**config.mk**
```make
export PLATFORM = ihp-sg13g2
export DESIGN_NAME = debug_command_controller_flat
export DESIGN_NICKNAME = d
export VERILOG_FILES = /design/src/rtl/debug_command_controller_if.sv /design/src/rtl/debug_command_controller.sv /design/src/flat_wrapper.sv
export SDC_FILE = /design/constraint.sdc
export NUM_CORES = 1
export LEC_CHECK = 0
export BUFFER_PORTS_ARGS = -buffer_cell sg13g2_buf_2
export CORE_UTILIZATION = 40
export CTS_CLUSTER_SIZE = 5
export DETAILED_ROUTE_END_ITERATION = 6
export PLACE_DENSITY_LB_ADDON = 0.05
export SYNTH_ARGS = -nofsm -noshare
export SYNTH_HDL_FRONTEND = slang
export SYNTH_SLANG_ARGS = --single-unit
export TNS_END_PERCENT = 30
```
**constraint.sdc**
```tcl
create_clock -name clk -period 1.9 [get_ports clk]
set_input_delay 0.095 -clock clk [delete_from_list [all_inputs] [get_ports clk]]
set_output_delay 0.095 -clock clk [all_outputs]
set_load 0.01 [all_outputs]
```
**src/rtl/debug_command_controller_if.sv**
```systemverilog
// debug_command_controller_if: UART byte stream, CPU debug control and instruction-memory programming bundle
interface debug_command_controller_if #(
    parameter int PROG_ADDR_W = 14
);
    logic                   rx_valid;
    logic [7:0]             rx_data;
    logic                   tx_ready;
    logic                   tx_valid;
    logic [7:0]             tx_data;
    logic [31:0]            cpu_pc;
    logic                   cpu_pc_valid;
    logic                   cpu_retire;
    logic                   cpu_pause;
    logic                   cpu_step;
    logic                   cpu_restart;
    logic                   prog_en;
    logic                   prog_we;
    logic [PROG_ADDR_W-1:0] prog_addr;
    logic [31:0]            prog_data;

    modport master (
        input  rx_valid, rx_data, tx_ready, cpu_pc, cpu_pc_valid, cpu_retire,
        output tx_valid, tx_data, cpu_pause, cpu_step, cpu_restart,
               prog_en, prog_we, prog_addr, prog_data
    );

    modport slave (
        output rx_valid, rx_data, tx_ready, cpu_pc, cpu_pc_valid, cpu_retire,
        input  tx_valid, tx_data, cpu_pause, cpu_step, cpu_restart,
               prog_en, prog_we, prog_addr, prog_data
    );
endinterface

```
**src/rtl/debug_command_controller.sv**
```systemverilog
// debug_command_controller: parses UART debug commands, drives CPU pause/step/breakpoint and imem programming, sends replies.
// Optional macro DEBUG_STATUS_EN appends status {5'b0, bp_en, last_pause_by_breakpoint, cpu_pause} to every report frame.
module debug_command_controller #(
    parameter int PROG_ADDR_W = 14,
    parameter int ARG_TIMEOUT = 2000000
) (
    input logic clk,
    input logic rst_n,
    debug_command_controller_if.master bus
);
    localparam logic [7:0] OP_SIGNAL  = 8'h01;
    localparam logic [7:0] OP_OK      = 8'h02;
    localparam logic [7:0] OP_PING    = 8'h03;
    localparam logic [7:0] OP_PAUSE   = 8'h04;
    localparam logic [7:0] OP_RESUME  = 8'h05;
    localparam logic [7:0] OP_NEXT    = 8'h06;
    localparam logic [7:0] OP_PROGRAM = 8'h07;
    localparam int TW = $clog2(ARG_TIMEOUT + 1);
`ifdef DEBUG_STATUS_EN
    localparam logic [2:0] TX_LAST = 3'd5;
`else
    localparam logic [2:0] TX_LAST = 3'd4;
`endif

    typedef enum logic [2:0] {
        IDLE, SEND_OK, REPORT, BP_ARG, STEP_WAIT, CNT_ARG, PROG_DATA, PROG_DONE
    } state_t;

    state_t state, state_next;

    logic                   tx_valid;
    logic [7:0]             tx_data;
    logic                   cpu_pause;
    logic                   cpu_step;
    logic                   cpu_restart;
    logic                   prog_en;
    logic                   prog_we;
    logic [PROG_ADDR_W-1:0] prog_addr;
    logic [31:0]            prog_data;

    logic [31:0]   bp_addr, bp_pc, pc_lat, wcnt, widx, word;
    logic [23:0]   sh;
    logic          bp_en, bp_pend;
    logic [1:0]    bcnt;
    logic [2:0]    tx_idx, tx_sel;
    logic [TW-1:0] tmo;
    logic [7:0]    tx_byte;
    logic          cmd_v, c_ping, c_pause, c_resume, c_next, c_prog, go_bp;
    logic          arg_st, arg_word, timeout, bp_hit, tx_last;
`ifdef DEBUG_STATUS_EN
    logic          last_bp;
`endif

    assign bus.tx_valid    = tx_valid;
    assign bus.tx_data     = tx_data;
    assign bus.cpu_pause   = cpu_pause;
    assign bus.cpu_step    = cpu_step;
    assign bus.cpu_restart = cpu_restart;
    assign bus.prog_en     = prog_en;
    assign bus.prog_we     = prog_we;
    assign bus.prog_addr   = prog_addr;
    assign bus.prog_data   = prog_data;

    // Command decode, argument assembly, breakpoint match and reply byte selection
    always_comb begin
        cmd_v    = state == IDLE && bus.rx_valid;
        c_ping   = cmd_v && bus.rx_data == OP_PING;
        c_pause  = cmd_v && bus.rx_data == OP_PAUSE;
        c_resume = cmd_v && bus.rx_data == OP_RESUME;
        c_next   = cmd_v && bus.rx_data == OP_NEXT && cpu_pause;
        c_prog   = cmd_v && bus.rx_data == OP_PROGRAM;
        go_bp    = state == IDLE && bp_pend && !(c_ping || c_pause || c_resume || c_next || c_prog);
        arg_st   = state inside {BP_ARG, CNT_ARG, PROG_DATA};
        word     = {bus.rx_data, sh};
        arg_word = arg_st && bus.rx_valid && bcnt == 2'd3;
        timeout  = arg_st && !bus.rx_valid && tmo == TW'(ARG_TIMEOUT - 1);
        bp_hit   = bp_en && !cpu_pause && bus.cpu_pc_valid && bus.cpu_pc == bp_addr;
        tx_last  = state == SEND_OK || tx_idx == TX_LAST;
        tx_sel   = tx_valid ? tx_idx + 3'd1 : tx_idx;
        tx_byte  = state == SEND_OK ? OP_OK :
                   tx_sel == 3'd0   ? OP_SIGNAL :
                   tx_sel == 3'd1   ? pc_lat[7:0] :
                   tx_sel == 3'd2   ? pc_lat[15:8] :
                   tx_sel == 3'd3   ? pc_lat[23:16] :
`ifdef DEBUG_STATUS_EN
                   tx_sel == 3'd4   ? pc_lat[31:24] : {5'b0, bp_en, last_bp, cpu_pause};
`else
                   pc_lat[31:24];
`endif
    end

    // Next-state selection
    always_comb begin
        state_next = state;
        case (state)
            IDLE:      state_next = c_ping ? SEND_OK :
                                    (c_pause || go_bp) ? REPORT :
                                    c_resume ? BP_ARG :
                                    c_next ? STEP_WAIT :
                                    c_prog ? CNT_ARG : IDLE;
            BP_ARG:    state_next = (timeout || arg_word) ? IDLE : BP_ARG;
            CNT_ARG:   state_next = timeout ? IDLE : !arg_word ? CNT_ARG :
                                    word == 32'd0 ? PROG_DONE : PROG_DATA;
            PROG_DATA: state_next = timeout ? IDLE :
                                    (arg_word && widx + 32'd1 == wcnt) ? PROG_DONE : PROG_DATA;
            PROG_DONE: state_next = SEND_OK;
            STEP_WAIT: state_next = bus.cpu_retire ? REPORT : STEP_WAIT;
            default:   state_next = (tx_valid && bus.tx_ready && tx_last) ? IDLE : state;
        endcase
    end

    // State register
    always_ff @(posedge clk or negedge rst_n) begin
        if (!rst_n) state <= IDLE;
        else state <= state_next;
    end

    // Little-endian argument shifter and inter-byte idle timer
    always_ff @(posedge clk or negedge rst_n) begin
        if (!rst_n) begin
            sh   <= '0;
            bcnt <= 2'd0;
            tmo  <= '0;
        end else begin
            tmo <= (arg_st && !bus.rx_valid) ? tmo + TW'(1) : '0;
            if (state == IDLE) bcnt <= 2'd0;
            if (arg_st && bus.rx_valid) begin
                sh   <= word[31:8];
                bcnt <= bcnt + 2'd1;
            end
        end
    end

    // CPU pause/step, breakpoint capture and the PC reported in the next frame
    always_ff @(posedge clk or negedge rst_n) begin
        if (!rst_n) begin
            cpu_pause <= 1'b0;
            cpu_step  <= 1'b0;
            bp_addr   <= '0;
            bp_en     <= 1'b0;
            bp_pend   <= 1'b0;
            bp_pc     <= '0;
            pc_lat    <= '0;
`ifdef DEBUG_STATUS_EN
            last_bp   <= 1'b0;
`endif
        end else begin
            cpu_step <= c_next;
            bp_pend  <= (state == IDLE && state_next == REPORT) ? 1'b0 : bp_pend || bp_hit;
            if (bp_hit) begin
                cpu_pause <= 1'b1;
                bp_pc     <= bus.cpu_pc;
`ifdef DEBUG_STATUS_EN
                last_bp   <= 1'b1;
`endif
            end
            if (c_pause || c_prog) begin
                cpu_pause <= 1'b1;
`ifdef DEBUG_STATUS_EN
                if (!cpu_pause) last_bp <= 1'b0;
`endif
            end
            if (c_pause) pc_lat <= bus.cpu_pc;
            if (go_bp) pc_lat <= bp_pc;
            if (state == STEP_WAIT && bus.cpu_retire) pc_lat <= bus.cpu_pc;
            if (state == BP_ARG && arg_word) begin
                bp_addr   <= word;
                bp_en     <= word != 32'd0;
                cpu_pause <= 1'b0;
            end
        end
    end

    // Instruction-memory programming: word count, per-word write strobe, restart on completion
    always_ff @(posedge clk or negedge rst_n) begin
        if (!rst_n) begin
            prog_en     <= 1'b0;
            prog_we     <= 1'b0;
            prog_addr   <= '0;
            prog_data   <= '0;
            cpu_restart <= 1'b0;
            wcnt        <= '0;
            widx        <= '0;
        end else begin
            prog_we     <= 1'b0;
            cpu_restart <= state == PROG_DONE;
            if (c_prog) prog_en <= 1'b1;
            if (state == PROG_DONE || (timeout && state != BP_ARG)) prog_en <= 1'b0;
            if (state == CNT_ARG && arg_word) begin
                wcnt <= word;
                widx <= '0;
            end
            if (state == PROG_DATA && arg_word) begin
                widx <= widx + 32'd1;
                if ((widx >> PROG_ADDR_W) == 32'd0) begin
                    prog_we   <= 1'b1;
                    prog_addr <= widx[PROG_ADDR_W-1:0];
                    prog_data <= word;
                end
            end
        end
    end

    // Reply transmitter: holds each byte until accepted, next byte follows on the accepting edge
    always_ff @(posedge clk or negedge rst_n) begin
        if (!rst_n) begin
            tx_valid <= 1'b0;
            tx_data  <= 8'h00;
            tx_idx   <= 3'd0;
        end else if (state == SEND_OK || state == REPORT) begin
            if (!tx_valid) begin
                tx_valid <= 1'b1;
                tx_data  <= tx_byte;
            end else if (bus.tx_ready) begin
                tx_valid <= !tx_last;
                tx_idx   <= tx_last ? 3'd0 : tx_idx + 3'd1;
                if (!tx_last) tx_data <= tx_byte;
            end
        end
    end
endmodule

```
**src/flat_wrapper.sv**
```systemverilog
// flat-port wrapper written by rule: the top's interface ports become plain ports
module debug_command_controller_flat 
#(
    parameter int PROG_ADDR_W = 14,
    parameter int ARG_TIMEOUT = 2000000
)
  (clk, rst_n, bus_rx_valid, bus_rx_data, bus_tx_ready, bus_cpu_pc, bus_cpu_pc_valid, bus_cpu_retire, bus_tx_valid, bus_tx_data, bus_cpu_pause, bus_cpu_step, bus_cpu_restart, bus_prog_en, bus_prog_we, bus_prog_addr, bus_prog_data);
  debug_command_controller_if #(.PROG_ADDR_W(PROG_ADDR_W)) bus_i ();
  input logic clk;
  input logic rst_n;
  input wire logic [$bits(bus_i.rx_valid)-1:0] bus_rx_valid;
  input wire logic [$bits(bus_i.rx_data)-1:0] bus_rx_data;
  input wire logic [$bits(bus_i.tx_ready)-1:0] bus_tx_ready;
  input wire logic [$bits(bus_i.cpu_pc)-1:0] bus_cpu_pc;
  input wire logic [$bits(bus_i.cpu_pc_valid)-1:0] bus_cpu_pc_valid;
  input wire logic [$bits(bus_i.cpu_retire)-1:0] bus_cpu_retire;
  output wire logic [$bits(bus_i.tx_valid)-1:0] bus_tx_valid;
  output wire logic [$bits(bus_i.tx_data)-1:0] bus_tx_data;
  output wire logic [$bits(bus_i.cpu_pause)-1:0] bus_cpu_pause;
  output wire logic [$bits(bus_i.cpu_step)-1:0] bus_cpu_step;
  output wire logic [$bits(bus_i.cpu_restart)-1:0] bus_cpu_restart;
  output wire logic [$bits(bus_i.prog_en)-1:0] bus_prog_en;
  output wire logic [$bits(bus_i.prog_we)-1:0] bus_prog_we;
  output wire logic [$bits(bus_i.prog_addr)-1:0] bus_prog_addr;
  output wire logic [$bits(bus_i.prog_data)-1:0] bus_prog_data;
  assign bus_i.rx_valid = bus_rx_valid;
  assign bus_i.rx_data = bus_rx_data;
  assign bus_i.tx_ready = bus_tx_ready;
  assign bus_i.cpu_pc = bus_cpu_pc;
  assign bus_i.cpu_pc_valid = bus_cpu_pc_valid;
  assign bus_i.cpu_retire = bus_cpu_retire;
  assign bus_tx_valid = bus_i.tx_valid;
  assign bus_tx_data = bus_i.tx_data;
  assign bus_cpu_pause = bus_i.cpu_pause;
  assign bus_cpu_step = bus_i.cpu_step;
  assign bus_cpu_restart = bus_i.cpu_restart;
  assign bus_prog_en = bus_i.prog_en;
  assign bus_prog_we = bus_i.prog_we;
  assign bus_prog_addr = bus_i.prog_addr;
  assign bus_prog_data = bus_i.prog_data;
  debug_command_controller #(.PROG_ADDR_W(PROG_ADDR_W), .ARG_TIMEOUT(ARG_TIMEOUT)) u_core (.clk(clk), .rst_n(rst_n), .bus(bus_i));
endmodule
```
==> results of run 1 <==
routing by layer:
layer / up-vias / wire length [um]
Metal3: 103 / 25440
Metal4: 0 / 1025
Metal5: - / 0
Metal2: 4574 / 27170
Metal1: 5219 / -
registers in the layout, summed over array words and instances (netlist names), 2 cells and up:
name	cells
u_core.bp_addr	32
u_core.tmo	21
u_core.state	3
u_core.bus.tx_data	8
u_core.bus.prog_addr	14
u_core.bcnt	2
u_core.wcnt	32
u_core.sh	24
u_core.bp_pc	32
u_core.tx_idx	3
u_core.bus.prog_data	32
u_core.widx	32
u_core.pc_lat	32
how the worst max path moves through the flow:
stage / startpoint / end / slack, ps / cells after the start
after floorplan: u_core.widx[9]$_DFFE_PN0P_ / u_core.state[0]$_DFF_PN0_ / 330 / 11
after global placement: u_core.widx[11]$_DFFE_PN0P_ / u_core.state[0]$_DFF_PN0_ / 120 / 10
after detailed placement: u_core.widx[11]$_DFFE_PN0P_ / u_core.state[0]$_DFF_PN0_ / 40 / 9
after CTS: u_core.widx[11]$_DFFE_PN0P_ / u_core.state[0]$_DFF_PN0_ / 30 / 9
after global routing: u_core.widx[11]$_DFFE_PN0P_ / u_core.state[0]$_DFF_PN0_ / 0.5 / 9
final: u_core.widx[0]$_DFFE_PN0P_ / u_core.state[0]$_DFF_PN0_ / 140 / 8
area by class of cell:
cell class | instances | area (um^2) | share of cell area (%)
Sequential cell | 275 | 13480 | 44.70
Timing Repair Buffer | 333 | 3088 | 10.24
Multi-Input combinational cell | 836 | 10680 | 35.42
Clock buffer | 65 | 2752 | 9.130
Inverter | 28 | 152.4 | 0.5056
logic make-up after synthesis:
family | synth area share [%]
muxes | 18.23
DFF | 52.86
xor gates and xnor gates | 4.613
and+or+nand+nor | 12.96
AOI/OAI and AO/OA | 5.858
buffers and inverters | 5.488
Yosys cell counts, types with 9 or more instances:
library cell,count
nor2b_1,13
a21oi_1,40
and4_1,10
nand2_1,55
buf_2,16
nor2_1,59
a21o_1,25
buf_1,66
dfrbpq_1,275
inv_1,28
xnor2_1,34
and3_1,9
buf_8,14
xor2_1,47
nand2b_1,19
and2_1,11
nor4_1,42
mux2_1,255
nor3_1,28
or2_1,10
nand4_1,28
nand3_1,35
buf_4,17
nand3b_1,10
o21ai_1,78
stage by stage:
stage               setup slack (ps)  hold slack (ps)  util, %  power [mW]
finish                         142.9            42.00    47.95       15.66
global route                  0.5480            13.37    47.95       16.06
CTS                            25.29            3.819    47.59       15.73
detailed placement             39.51            278.7    42.33       9.109
global placement               118.1            276.0    42.33       9.108
floorplan                      325.3            192.0        -       8.680
where the power goes:
part	switching, mW	internal, mW
logic	0.413	0.365
registers	0.204	8.10
clock network	1.99	4.59
worst max-delay path: stages (launching register included):
cell and delay, ps:
dfrbpq_1 230, buf_1 150, and3_2 220, and3_1 180
and4_1 170, o21ai_1 100, nor4_1 180, nand4_1 250
o21ai_1 130
timing repair:
action | 4_1_cts | 5_1_grt
hold buffers | 34 | 1
endpoints found under the setup margin | 0 | 1
gates resized for setup | 0 | 13
hold endpoints to repair | 34 | 1
setup buffers | 0 | 14
==> results.py, run 1 <==
metrics = {
    "status": {
        "run_status": "finished, final reports clean",
    },
    "drt": {
        "wl_per_cell_um": 34.89,
        "route.antenna.remaining_nets": 0,
        "drt-initial-drc-count": 438,
        "dr_total_vias": 9896,
        "drt_pass1_iterations": 4,
        "drt_wl_total_um": 53630,
        "detail_route.drc_violations": 0,
        "post_drt_via_cell_ratio": 6.439,
    },
    "hold_path": {
        "min_delay_worst_endpoint": "u_core.bp_addr[30]$_DFFE_PN0P_",
        "hold-path-cell-count": 2,
        "min-delay-path-class": "in2reg",
        "min-delay-start": "bus_rx_data[6]",
    },
    "floorplanning": {
        "die_width_um": 287.4,
        "well_tap_count": 0,
        "die-area_mm2": 0.08262,
        "io_pins": 106,
        "initial_core_util_pct": 40.54,
        "die-height_um": 287.4,
        "placement_row_count": 66,
        "core_mm2": 0.06287,
    },
    "place": {
        "placed_cell_count": 1423,
        "dp_hpwl_um": 40910,
        "gpl.final_weighted_congestion": 0.4854,
        "placed_standard_cell_area_mm2": 0.02661,
        "io_buffer_count": 105,
    },
    "timing": {
        "worst-slew-pin-transition_ps": 415.3,
        "timing.setup.tns_ps": 0,
        "period_needed_ps": 1757,
        "achievable-frequency_ghz": 0.5691,
        "hold_violations": 0,
        "grt_setup_unrepaired": "no",
        "period_utilisation_layout_pct": 92.48,
        "clock_tree_skew_after_final_layout_ps": 11.86,
        "report.final.slew_viol_count": 0,
        "max-slew-margin-rel_pct": 83.44,
        "timing.final.setup_violations": 0,
        "pins_over_their_fanout_limit": 0,
    },
    "power": {
        "ir_worst_vdd_uv": 5848,
        "power.density_mw_per_mm2": 519.4,
        "total_leakage_power_nw": 2259,
    },
    "global_route": {
        "global_route.usage.metal3_pct": 14.75,
        "antenna_found_initial": 0,
        "grt_use_total_pct": 8.434,
        "wire_length_of_the_first_global_routing_pass_um": 79320,
        "global_route.overflow_total": 0,
        "grt_pass1_vias": 10720,
        "maximum_number_of_pins_on_one_net_before_global_route_repair": 9,
        "grt-busiest-layer": "Metal2",
        "use_metal2_pct": 19.26,
        "grt_util_metal4_pct": 0.1039,
    },
    "finish": {
        "finalInstanceArea_mm2": 0.03015,
        "fillerInstances": 3520,
        "non_filler_cells_final": 1537,
        "layout-area-overhead-vs-synth_pct": 18.27,
        "final_common_cell": "dfrbpq_1",
        "diodes": 0,
        "drive_gt1_share_pct": 14.77,
        "finalNetCount": 1584,
        "layout_common_cells": "273 x dfrbpq_1, 255 x mux2_1, 156 x buf_1, 131 x buf_2, 78 x o21ai_1",
    },
    "synth": {
        "synth_area_mm2": 0.02549,
        "synth_cells": 1253,
        "synth.largest_area_cell": "dfrbpq_1",
        "synthFlopType": "dfrbpq_1",
        "post_synth.cell_area_avg_um2": 20.34,
        "synth-seq-cells": 275,
        "synth_cell_types": 37,
        "synth-seq-area-share_pct": 52.86,
        "yosysTopAreaCellShare_pct": 52.86,
        "synth_top_cells_by_area": "dfrbpq_1 53%, mux2_1 18%, o21ai_1 2.8%",
        "postSynthNetCount": 1299,
        "synth-warning-count": 1,
    },
    "critical_path": {
        "worstReg2RegEnd": "u_core.state[0]$_DFF_PN0_",
        "setup.worst_path.start_class": "flip-flop",
        "crit_path_max_fanout": 8,
        "arrival_ps": 1950,
        "ff2ff_setup_slack_ps": 140,
        "worst-r2r-cell-count": 8,
        "critPathKind": "reg2reg",
        "critical_path_required_ps": 2090,
        "launch_point_of_the_worst_reg_to_reg_path": "u_core.widx[0]$_DFFE_PN0P_",
        "crit_path_end_kind": "flip-flop",
    },
    "job": {
        "max_cap_violations": 0,
    },
    "clock_network": {
        "cts_max_level": 3,
        "cts-root-buf": "buf_8",
        "cts_tree": "done",
        "maximum_number_of_buffers_from_clock_root_to_sink": 3,
        "latest_clock_arrival_within_the_worst_skew_pair_ps": 340,
        "clock_slew_at_the_register_clock_pins_of_the_worst_setup_and_hold_paths_ps": 20,
        "cts_num_sinks": 275,
        "cts_made_buffers": 64,
    },
}
Note: power is estimated with default switching activity, not from simulation.
==> inputs of run 2 (changes only) <==
--- a/config.mk
+++ b/config.mk
@@ -5,6 +5,7 @@
 export SDC_FILE = /design/constraint.sdc
 export NUM_CORES = 1
 export LEC_CHECK = 0
+export ABC_AREA = 1
 export BUFFER_PORTS_ARGS = -buffer_cell sg13g2_buf_2
 export CORE_UTILIZATION = 40
 export CTS_CLUSTER_SIZE = 5
==> results.py, run 2 <==
metrics = {
    "status": {
        "run_status": "complete, but fails checks",
        "failed_checks": "negative setup slack",
    },
    "critical_path": {
        "worst-r2r-cell-count": 25,
        "crit_path_max_fanout": 3,
        "worstReg2RegEnd": "u_core.state[0]$_DFF_PN0_",
        "launch_point_of_the_worst_reg_to_reg_path": "u_core.widx[2]$_DFFE_PN0P_",
        "setup.worst_path.start_class": "flip-flop",
        "arrival_ps": 2530,
        "crit_path_end_kind": "flip-flop",
        "ff2ff_setup_slack_ps": -420,
        "critical_path_required_ps": 2110,
        "critPathKind": "reg2reg",
    },
    "clock_network": {
        "cts_tree": "done",
        "clock_slew_at_the_register_clock_pins_of_the_worst_setup_and_hold_paths_ps": 20,
        "maximum_number_of_buffers_from_clock_root_to_sink": 3,
        "latest_clock_arrival_within_the_worst_skew_pair_ps": 340,
        "cts_num_sinks": 275,
        "cts_max_level": 3,
        "cts-root-buf": "buf_8",
        "cts_made_buffers": 64,
    },
    "global_route": {
        "antenna_found_initial": 0,
        "grt_pass1_vias": 11700,
        "maximum_number_of_pins_on_one_net_before_global_route_repair": 9,
        "grt_use_total_pct": 8.682,
        "global_route.overflow_total": 0,
        "wire_length_of_the_first_global_routing_pass_um": 78250,
    },
    "floorplanning": {
        "well_tap_count": 0,
        "die-height_um": 277.1,
        "die-area_mm2": 0.07678,
        "io_pins": 106,
        "core_mm2": 0.05750,
        "placement_row_count": 63,
        "die_width_um": 277.1,
        "initial_core_util_pct": 40.77,
    },
    "synth": {
        "synth_most_common_cell": "dfrbpq_1",
        "synthFlopType": "dfrbpq_1",
        "postSynthNetCount": 1509,
        "netlist_top_cells_count": "275 x dfrbpq_1, 274 x nand2_1, 245 x o21ai_1",
        "post_synth.cell_area_avg_um2": 16.02,
        "synth-seq-area-share_pct": 57.47,
        "yosysTopAreaCellShare_pct": 57.47,
        "synth_area_mm2": 0.02344,
        "synth_top_cells_by_area": "dfrbpq_1 57%, o21ai_1 9.5%, nand2_1 8.5%",
        "synth-warning-count": 1,
        "synth_cells": 1463,
        "synth_cell_types": 33,
        "synth.largest_area_cell": "dfrbpq_1",
        "synth-seq-cells": 275,
    },
    "timing": {
        "grt_setup_unrepaired": "yes",
        "report.final.slew_viol_count": 0,
        "worst-slew-pin-transition_ps": 392.0,
        "hold_violations": 0,
        "timing.final.setup_violations": 10,
        "pins_over_their_fanout_limit": 0,
        "achievable-frequency_ghz": 0.4313,
        "setup_slack_ps": -418.5,
        "hold-worst-slack_ps": 34.14,
        "period_utilisation_layout_pct": 122.0,
        "period_needed_ps": 2319,
        "max-slew-margin-rel_pct": 84.37,
        "clock_tree_skew_after_final_layout_ps": 13.81,
    },
    "finish": {
        "finalNetCount": 1949,
        "diodes": 0,
        "fillerInstances": 3283,
        "final_common_cell": "dfrbpq_1",
        "finalInstanceArea_mm2": 0.02989,
        "layout_common_cells": "270 x dfrbpq_1, 267 x buf_1, 246 x nand2_1, 245 x o21ai_1, 144 x inv_1",
        "drive_gt1_share_pct": 15.78,
        "non_filler_cells_final": 1908,
        "layout-area-overhead-vs-synth_pct": 27.48,
    },
    "hold_path": {
        "min-delay-path-class": "in2reg",
        "hold-path-cell-count": 3,
        "min-delay-start": "bus_cpu_pc[27]",
        "min_delay_worst_endpoint": "u_core.bp_pc[27]$_DFFE_PN0P_",
    },
    "drt": {
        "drt-initial-drc-count": 441,
        "post_drt_via_cell_ratio": 5.765,
        "route.antenna.remaining_nets": 0,
        "wl_metal2_um": 24760,
        "wl_per_cell_um": 26.65,
        "metal4_length_um": 645,
        "detail_route.drc_violations": 0,
        "drt_pass1_iterations": 4,
        "dr_total_vias": 11000,
        "drt_wl_total_um": 50850,
        "route.top_layer_used": "Metal4",
        "wl_metal3_um": 25450,
    },
    "job": {
        "max_cap_violations": 0,
    },
    "place": {
        "gpl.final_weighted_congestion": 0.4999,
        "dp_hpwl_um": 39450,
        "io_buffer_count": 105,
        "placed_standard_cell_area_mm2": 0.02607,
        "placed_cell_count": 1777,
    },
    "power": {
        "finalPower_mw": 17.51,
        "power.density_mw_per_mm2": 585.7,
        "ir_worst_vdd_uv": 16300,
        "total_leakage_power_nw": 1914,
    },
}
==> run 2: layout make-up <==
type                       instances  area [um^2]  share of cell area (%)
timing repair buffer             447         4053                   13.56
multi-input combinational        954         8640                   28.91
sequential                       275        13480                   45.11
clock buffer                      71         2796                   9.356
inverter                         161        914.5                   3.060
==> run 2: worst max path at each step <==
stage,to,start,slack (ps)
floorplan,u_core.state[0]$_DFF_PN0_,u_core.widx[0]$_DFFE_PN0P_,-700
global placement,u_core.state[0]$_DFF_PN0_,u_core.widx[2]$_DFFE_PN0P_,-410
detailed placement,u_core.state[0]$_DFF_PN0_,u_core.widx[1]$_DFFE_PN0P_,-430
CTS,u_core.state[0]$_DFF_PN0_,u_core.widx[1]$_DFFE_PN0P_,-430
global route,u_core.state[0]$_DFF_PN0_,u_core.widx[1]$_DFFE_PN0P_,-750
finish,u_core.state[0]$_DFF_PN0_,u_core.widx[2]$_DFFE_PN0P_,-420
==> run 2: where the power goes <==
part / internal (mW) / switching, mW
Clock: 4.62 / 2.01
Sequential: 8.56 / 0.218
Combinational: 0.812 / 1.29
Total: 14.0 / 3.51
==> run 2: logic make-up after synthesis <==
logic type	Yosys count	synth area share, %
AO/OA/AOI/OAI	340	13.36
XOR/XNOR	54	3.344
buffers and inverters	234	6.478
flip-flops	275	57.47
multiplexers	5	0.3947
AND/OR/NAND/NOR	555	18.96
==> run 2: stage by stage <==
stage               setup slack (ps)  setup TNS (ps)  util, %
finish                        -418.5           -2060    51.98
global route                  -754.1           -5880    51.98
CTS                           -427.3           -2265    51.45
detailed placement            -431.9           -5071    45.33
global placement              -409.0           -4036    45.33
floorplan                     -703.9           -4550        -
==> run 2: critical path: stages (launching register included) <==
cell      delay [ps]
dfrbpq_1         200
inv_4             30
nor3_2           100
nand4_1          150
nor3_2           110
buf_1            100
buf_1             60
buf_1             60
buf_1             80
and2_1           110
a21oi_1           60
nand2b_1         130
xor2_1           100
o21ai_1           70
a21oi_1           80
nor2b_1          110
o21ai_1           50
nor2_1            60
nand3_1           90
nor2_1            80
nand2_1           80
nor2_2            70
nand2_2           60
nor2b_2           60
nand2_2           50
nand2_2           30
==> run 2: timing repair <==
item | CTS | global route
pin swaps | 6 | 14
endpoints found under the hold margin | 29 | 1
setup buffers | 18 | 17
hold buffers | 29 | 1
resized for setup | 37 | 52
setup endpoints to repair | 50 | 113
==> run 2: metal layers <==
metal	track usage [%]	vias up
Metal1	-	5913
Metal2	19.25	4996
Metal3	15.73	91
Metal4	0	0
Metal5	0	-
==> inputs of run 3 (changes only) <==
--- a/config.mk
+++ b/config.mk
@@ -7,7 +7,7 @@
 export LEC_CHECK = 0
 export ABC_AREA = 1
 export BUFFER_PORTS_ARGS = -buffer_cell sg13g2_buf_2
-export CORE_UTILIZATION = 40
+export CORE_UTILIZATION = 27
 export CTS_CLUSTER_SIZE = 5
 export DETAILED_ROUTE_END_ITERATION = 6
 export PLACE_DENSITY_LB_ADDON = 0.05
==> results.py, run 3 (synthesized netlist as in run 2, its figures left out) <==
metrics = {
    "timing": {
        "report.final.slew_viol_count": 0,
        "timing.setup.tns_ps": -2283,
        "worst-slew-pin-transition_ps": 326.0,
        "grt_setup_unrepaired": "yes",
        "pins_over_their_fanout_limit": 0,
        "max-slew-margin-rel_pct": 87.00,
        "clock_tree_skew_after_final_layout_ps": 6.483,
        "setup_slack_ps": -456.5,
        "timing.final.setup_violations": 10,
        "hold-worst-slack_ps": 46.06,
        "period_needed_ps": 2357,
        "achievable-frequency_ghz": 0.4244,
        "hold_violations": 0,
        "period_utilisation_layout_pct": 124.0,
    },
    "finish": {
        "diodes": 0,
        "fin_util_pct": 34.70,
        "finalNetCount": 1923,
        "final_common_cell": "dfrbpq_1",
        "fillerInstances": 5597,
        "layout_common_cells": "271 x dfrbpq_1, 248 x buf_1, 246 x nand2_1, 245 x o21ai_1, 144 x buf_2",
        "non_filler_cells_final": 1882,
        "drive_gt1_share_pct": 16.47,
        "layout-area-overhead-vs-synth_pct": 26.76,
        "finalInstanceArea_mm2": 0.02972,
    },
    "critical_path": {
        "critical_path.cell_chain": "nand2_2 -> nor3_2 -> nand4_1 -> nor3_2 -> nand4_1 -> nor3_2 -> nand4_1 -> nor3_2 -> nand4_1 -> nor3_2 -> buf_2 -> nand4_1 -> buf_2 -> buf_1 -> buf_1 -> nand3_1 -> nand2_1 -> nand2_2 -> nor2_2 -> nand2_2 -> nand2_2",
        "cp_slowest_cell": "dfrbpq_1",
        "critPathKind": "reg2reg",
        "crit_path_max_fanout": 3,
        "arrival_ps": 2520,
        "cp_top_family": "simple AND/OR/NAND/NOR gates",
        "worst-r2r-cell-count": 21,
        "critical_path_required_ps": 2060,
        "timing.critical_path.slowest_cell_delay_ps": 180,
        "crit_path_end_kind": "flip-flop",
        "worstReg2RegEnd": "u_core.state[0]$_DFF_PN0_",
        "launch_point_of_the_worst_reg_to_reg_path": "u_core.widx[1]$_DFFE_PN0P_",
        "critical_path_buf_inv_count": 4,
        "setup.worst_path.start_class": "flip-flop",
        "ff2ff_setup_slack_ps": -460,
    },
    "drt": {
        "drt-initial-drc-count": 333,
        "drt_wl_total_um": 57210,
        "wl_per_cell_um": 30.40,
        "route.antenna.remaining_nets": 0,
        "drt_pass1_iterations": 4,
        "dr_total_vias": 10840,
        "wl_metal3_um": 28930,
        "metal4_length_um": 311,
        "detail_route.drc_violations": 0,
        "wl_metal2_um": 27970,
        "post_drt_via_cell_ratio": 5.758,
    },
    "floorplanning": {
        "die-area_mm2": 0.1087,
        "die-height_um": 329.7,
        "io_pins": 106,
        "core_mm2": 0.08564,
        "placement_row_count": 77,
        "initial_core_util_pct": 27.37,
        "die_width_um": 329.7,
        "well_tap_count": 0,
    },
    "clock_network": {
        "cts-root-buf": "buf_16",
        "cts_num_sinks": 275,
        "cts_max_level": 3,
        "cts_tree": "done",
        "maximum_number_of_buffers_from_clock_root_to_sink": 3,
        "cts_made_buffers": 64,
        "latest_clock_arrival_within_the_worst_skew_pair_ps": 280,
        "clock_slew_at_the_register_clock_pins_of_the_worst_setup_and_hold_paths_ps": 20,
    },
    "status": {
        "failed_checks": "negative setup slack",
        "run_status": "complete, but fails checks",
    },
    "power": {
        "intPower_mw": 14.32,
        "total_leakage_power_nw": 3658,
        "switching_fraction_of_total_power_pct": 20.38,
        "ir_worst_vdd_uv": 9900,
        "power.density_mw_per_mm2": 605.6,
        "p_clk_share_pct": 39.4,
        "share_of_power_burned_in_combinational_logic_pct": 11.8,
        "finalPower_mw": 18.00,
        "p_sw_mw": 3.667,
        "power.sequential.fraction_pct": 48.8,
    },
    "global_route": {
        "grt_pass1_vias": 11770,
        "global_route.overflow_total": 0,
        "wire_length_of_the_first_global_routing_pass_um": 85170,
        "antenna_found_initial": 0,
        "maximum_number_of_pins_on_one_net_before_global_route_repair": 9,
        "grt_use_total_pct": 6.910,
    },
    "place": {
        "placed_standard_cell_area_mm2": 0.02614,
        "pre_cts_ws_ps": -531.8,
        "dp_hpwl_um": 44870,
        "placed_cell_count": 1784,
        "io_buffer_count": 105,
        "gpl.final_weighted_congestion": 0.4851,
    },
    "job": {
        "max_cap_violations": 0,
    },
    "hold_path": {
        "hold-path-cell-count": 3,
        "min-delay-start": "bus_cpu_pc[29]",
        "min-delay-path-class": "in2reg",
        "min_delay_worst_endpoint": "u_core.bp_pc[29]$_DFFE_PN0P_",
    },
}
[run 3: worst min-delay path: cells and delay by family]
family / cells / cell delay, ps
compound gates: 1 / 60
buf+inv: 2 / 130
[run 3: area by class of cell]
type	count	area (um^2)	area share [%]
Timing Repair Buffer	421	3694	12.43
Sequential cell	275	13480	45.36
Multi-Input combinational cell	954	8631	29.05
Clock buffer	71	2992	10.07
Inverter	161	919.9	3.096
[run 3: worst max-delay path by stage]
stage	from	slack, ps	to	cells after the start
after floorplan	u_core.widx[0]$_DFFE_PN0P_	-700	u_core.state[0]$_DFF_PN0_	20
after detailed placement	u_core.widx[2]$_DFFE_PN0P_	-530	u_core.state[0]$_DFF_PN0_	22
after global routing	u_core.widx[1]$_DFFE_PN0P_	-770	u_core.state[0]$_DFF_PN0_	21
after CTS	u_core.widx[1]$_DFFE_PN0P_	-530	u_core.state[0]$_DFF_PN0_	18
final	u_core.widx[1]$_DFFE_PN0P_	-460	u_core.state[0]$_DFF_PN0_	21
after global placement	u_core.widx[1]$_DFFE_PN0P_	-490	u_core.state[0]$_DFF_PN0_	22
[run 3: per-layer routing]
metal | vias up | part of all wire [%] | global-route usage (%)
Metal1 | 5868 | - | -
Metal2 | 4924 | 49 | 14.97
Metal3 | 45 | 51 | 12.77
Metal4 | 0 | 0.54 | 0
Metal5 | - | 0 | 0
[run 3: power groups by stage]
stage | registers [mW] | clock network (mW) | logic, mW
CTS | 8.78 | 7.22 | 2.16
global route | 8.82 | 7.47 | 2.43
global placement | 8.83 | 0 | 2.14
finish | 8.77 | 7.10 | 2.12
detailed placement | 8.84 | 0 | 2.13
floorplan | 8.77 | 0 | 1.16
[run 3: what timing repair did]
| item | 4_1_cts | 5_1_grt |
|---|---|---|
| resized for setup | 20 | 65 |
| hold endpoints to repair | 13 | 0 |
| setup endpoints to repair | 27 | 135 |
| setup buffers | 4 | 14 |
| hold buffers | 13 | 0 |
| pin swaps | 3 | 12 |
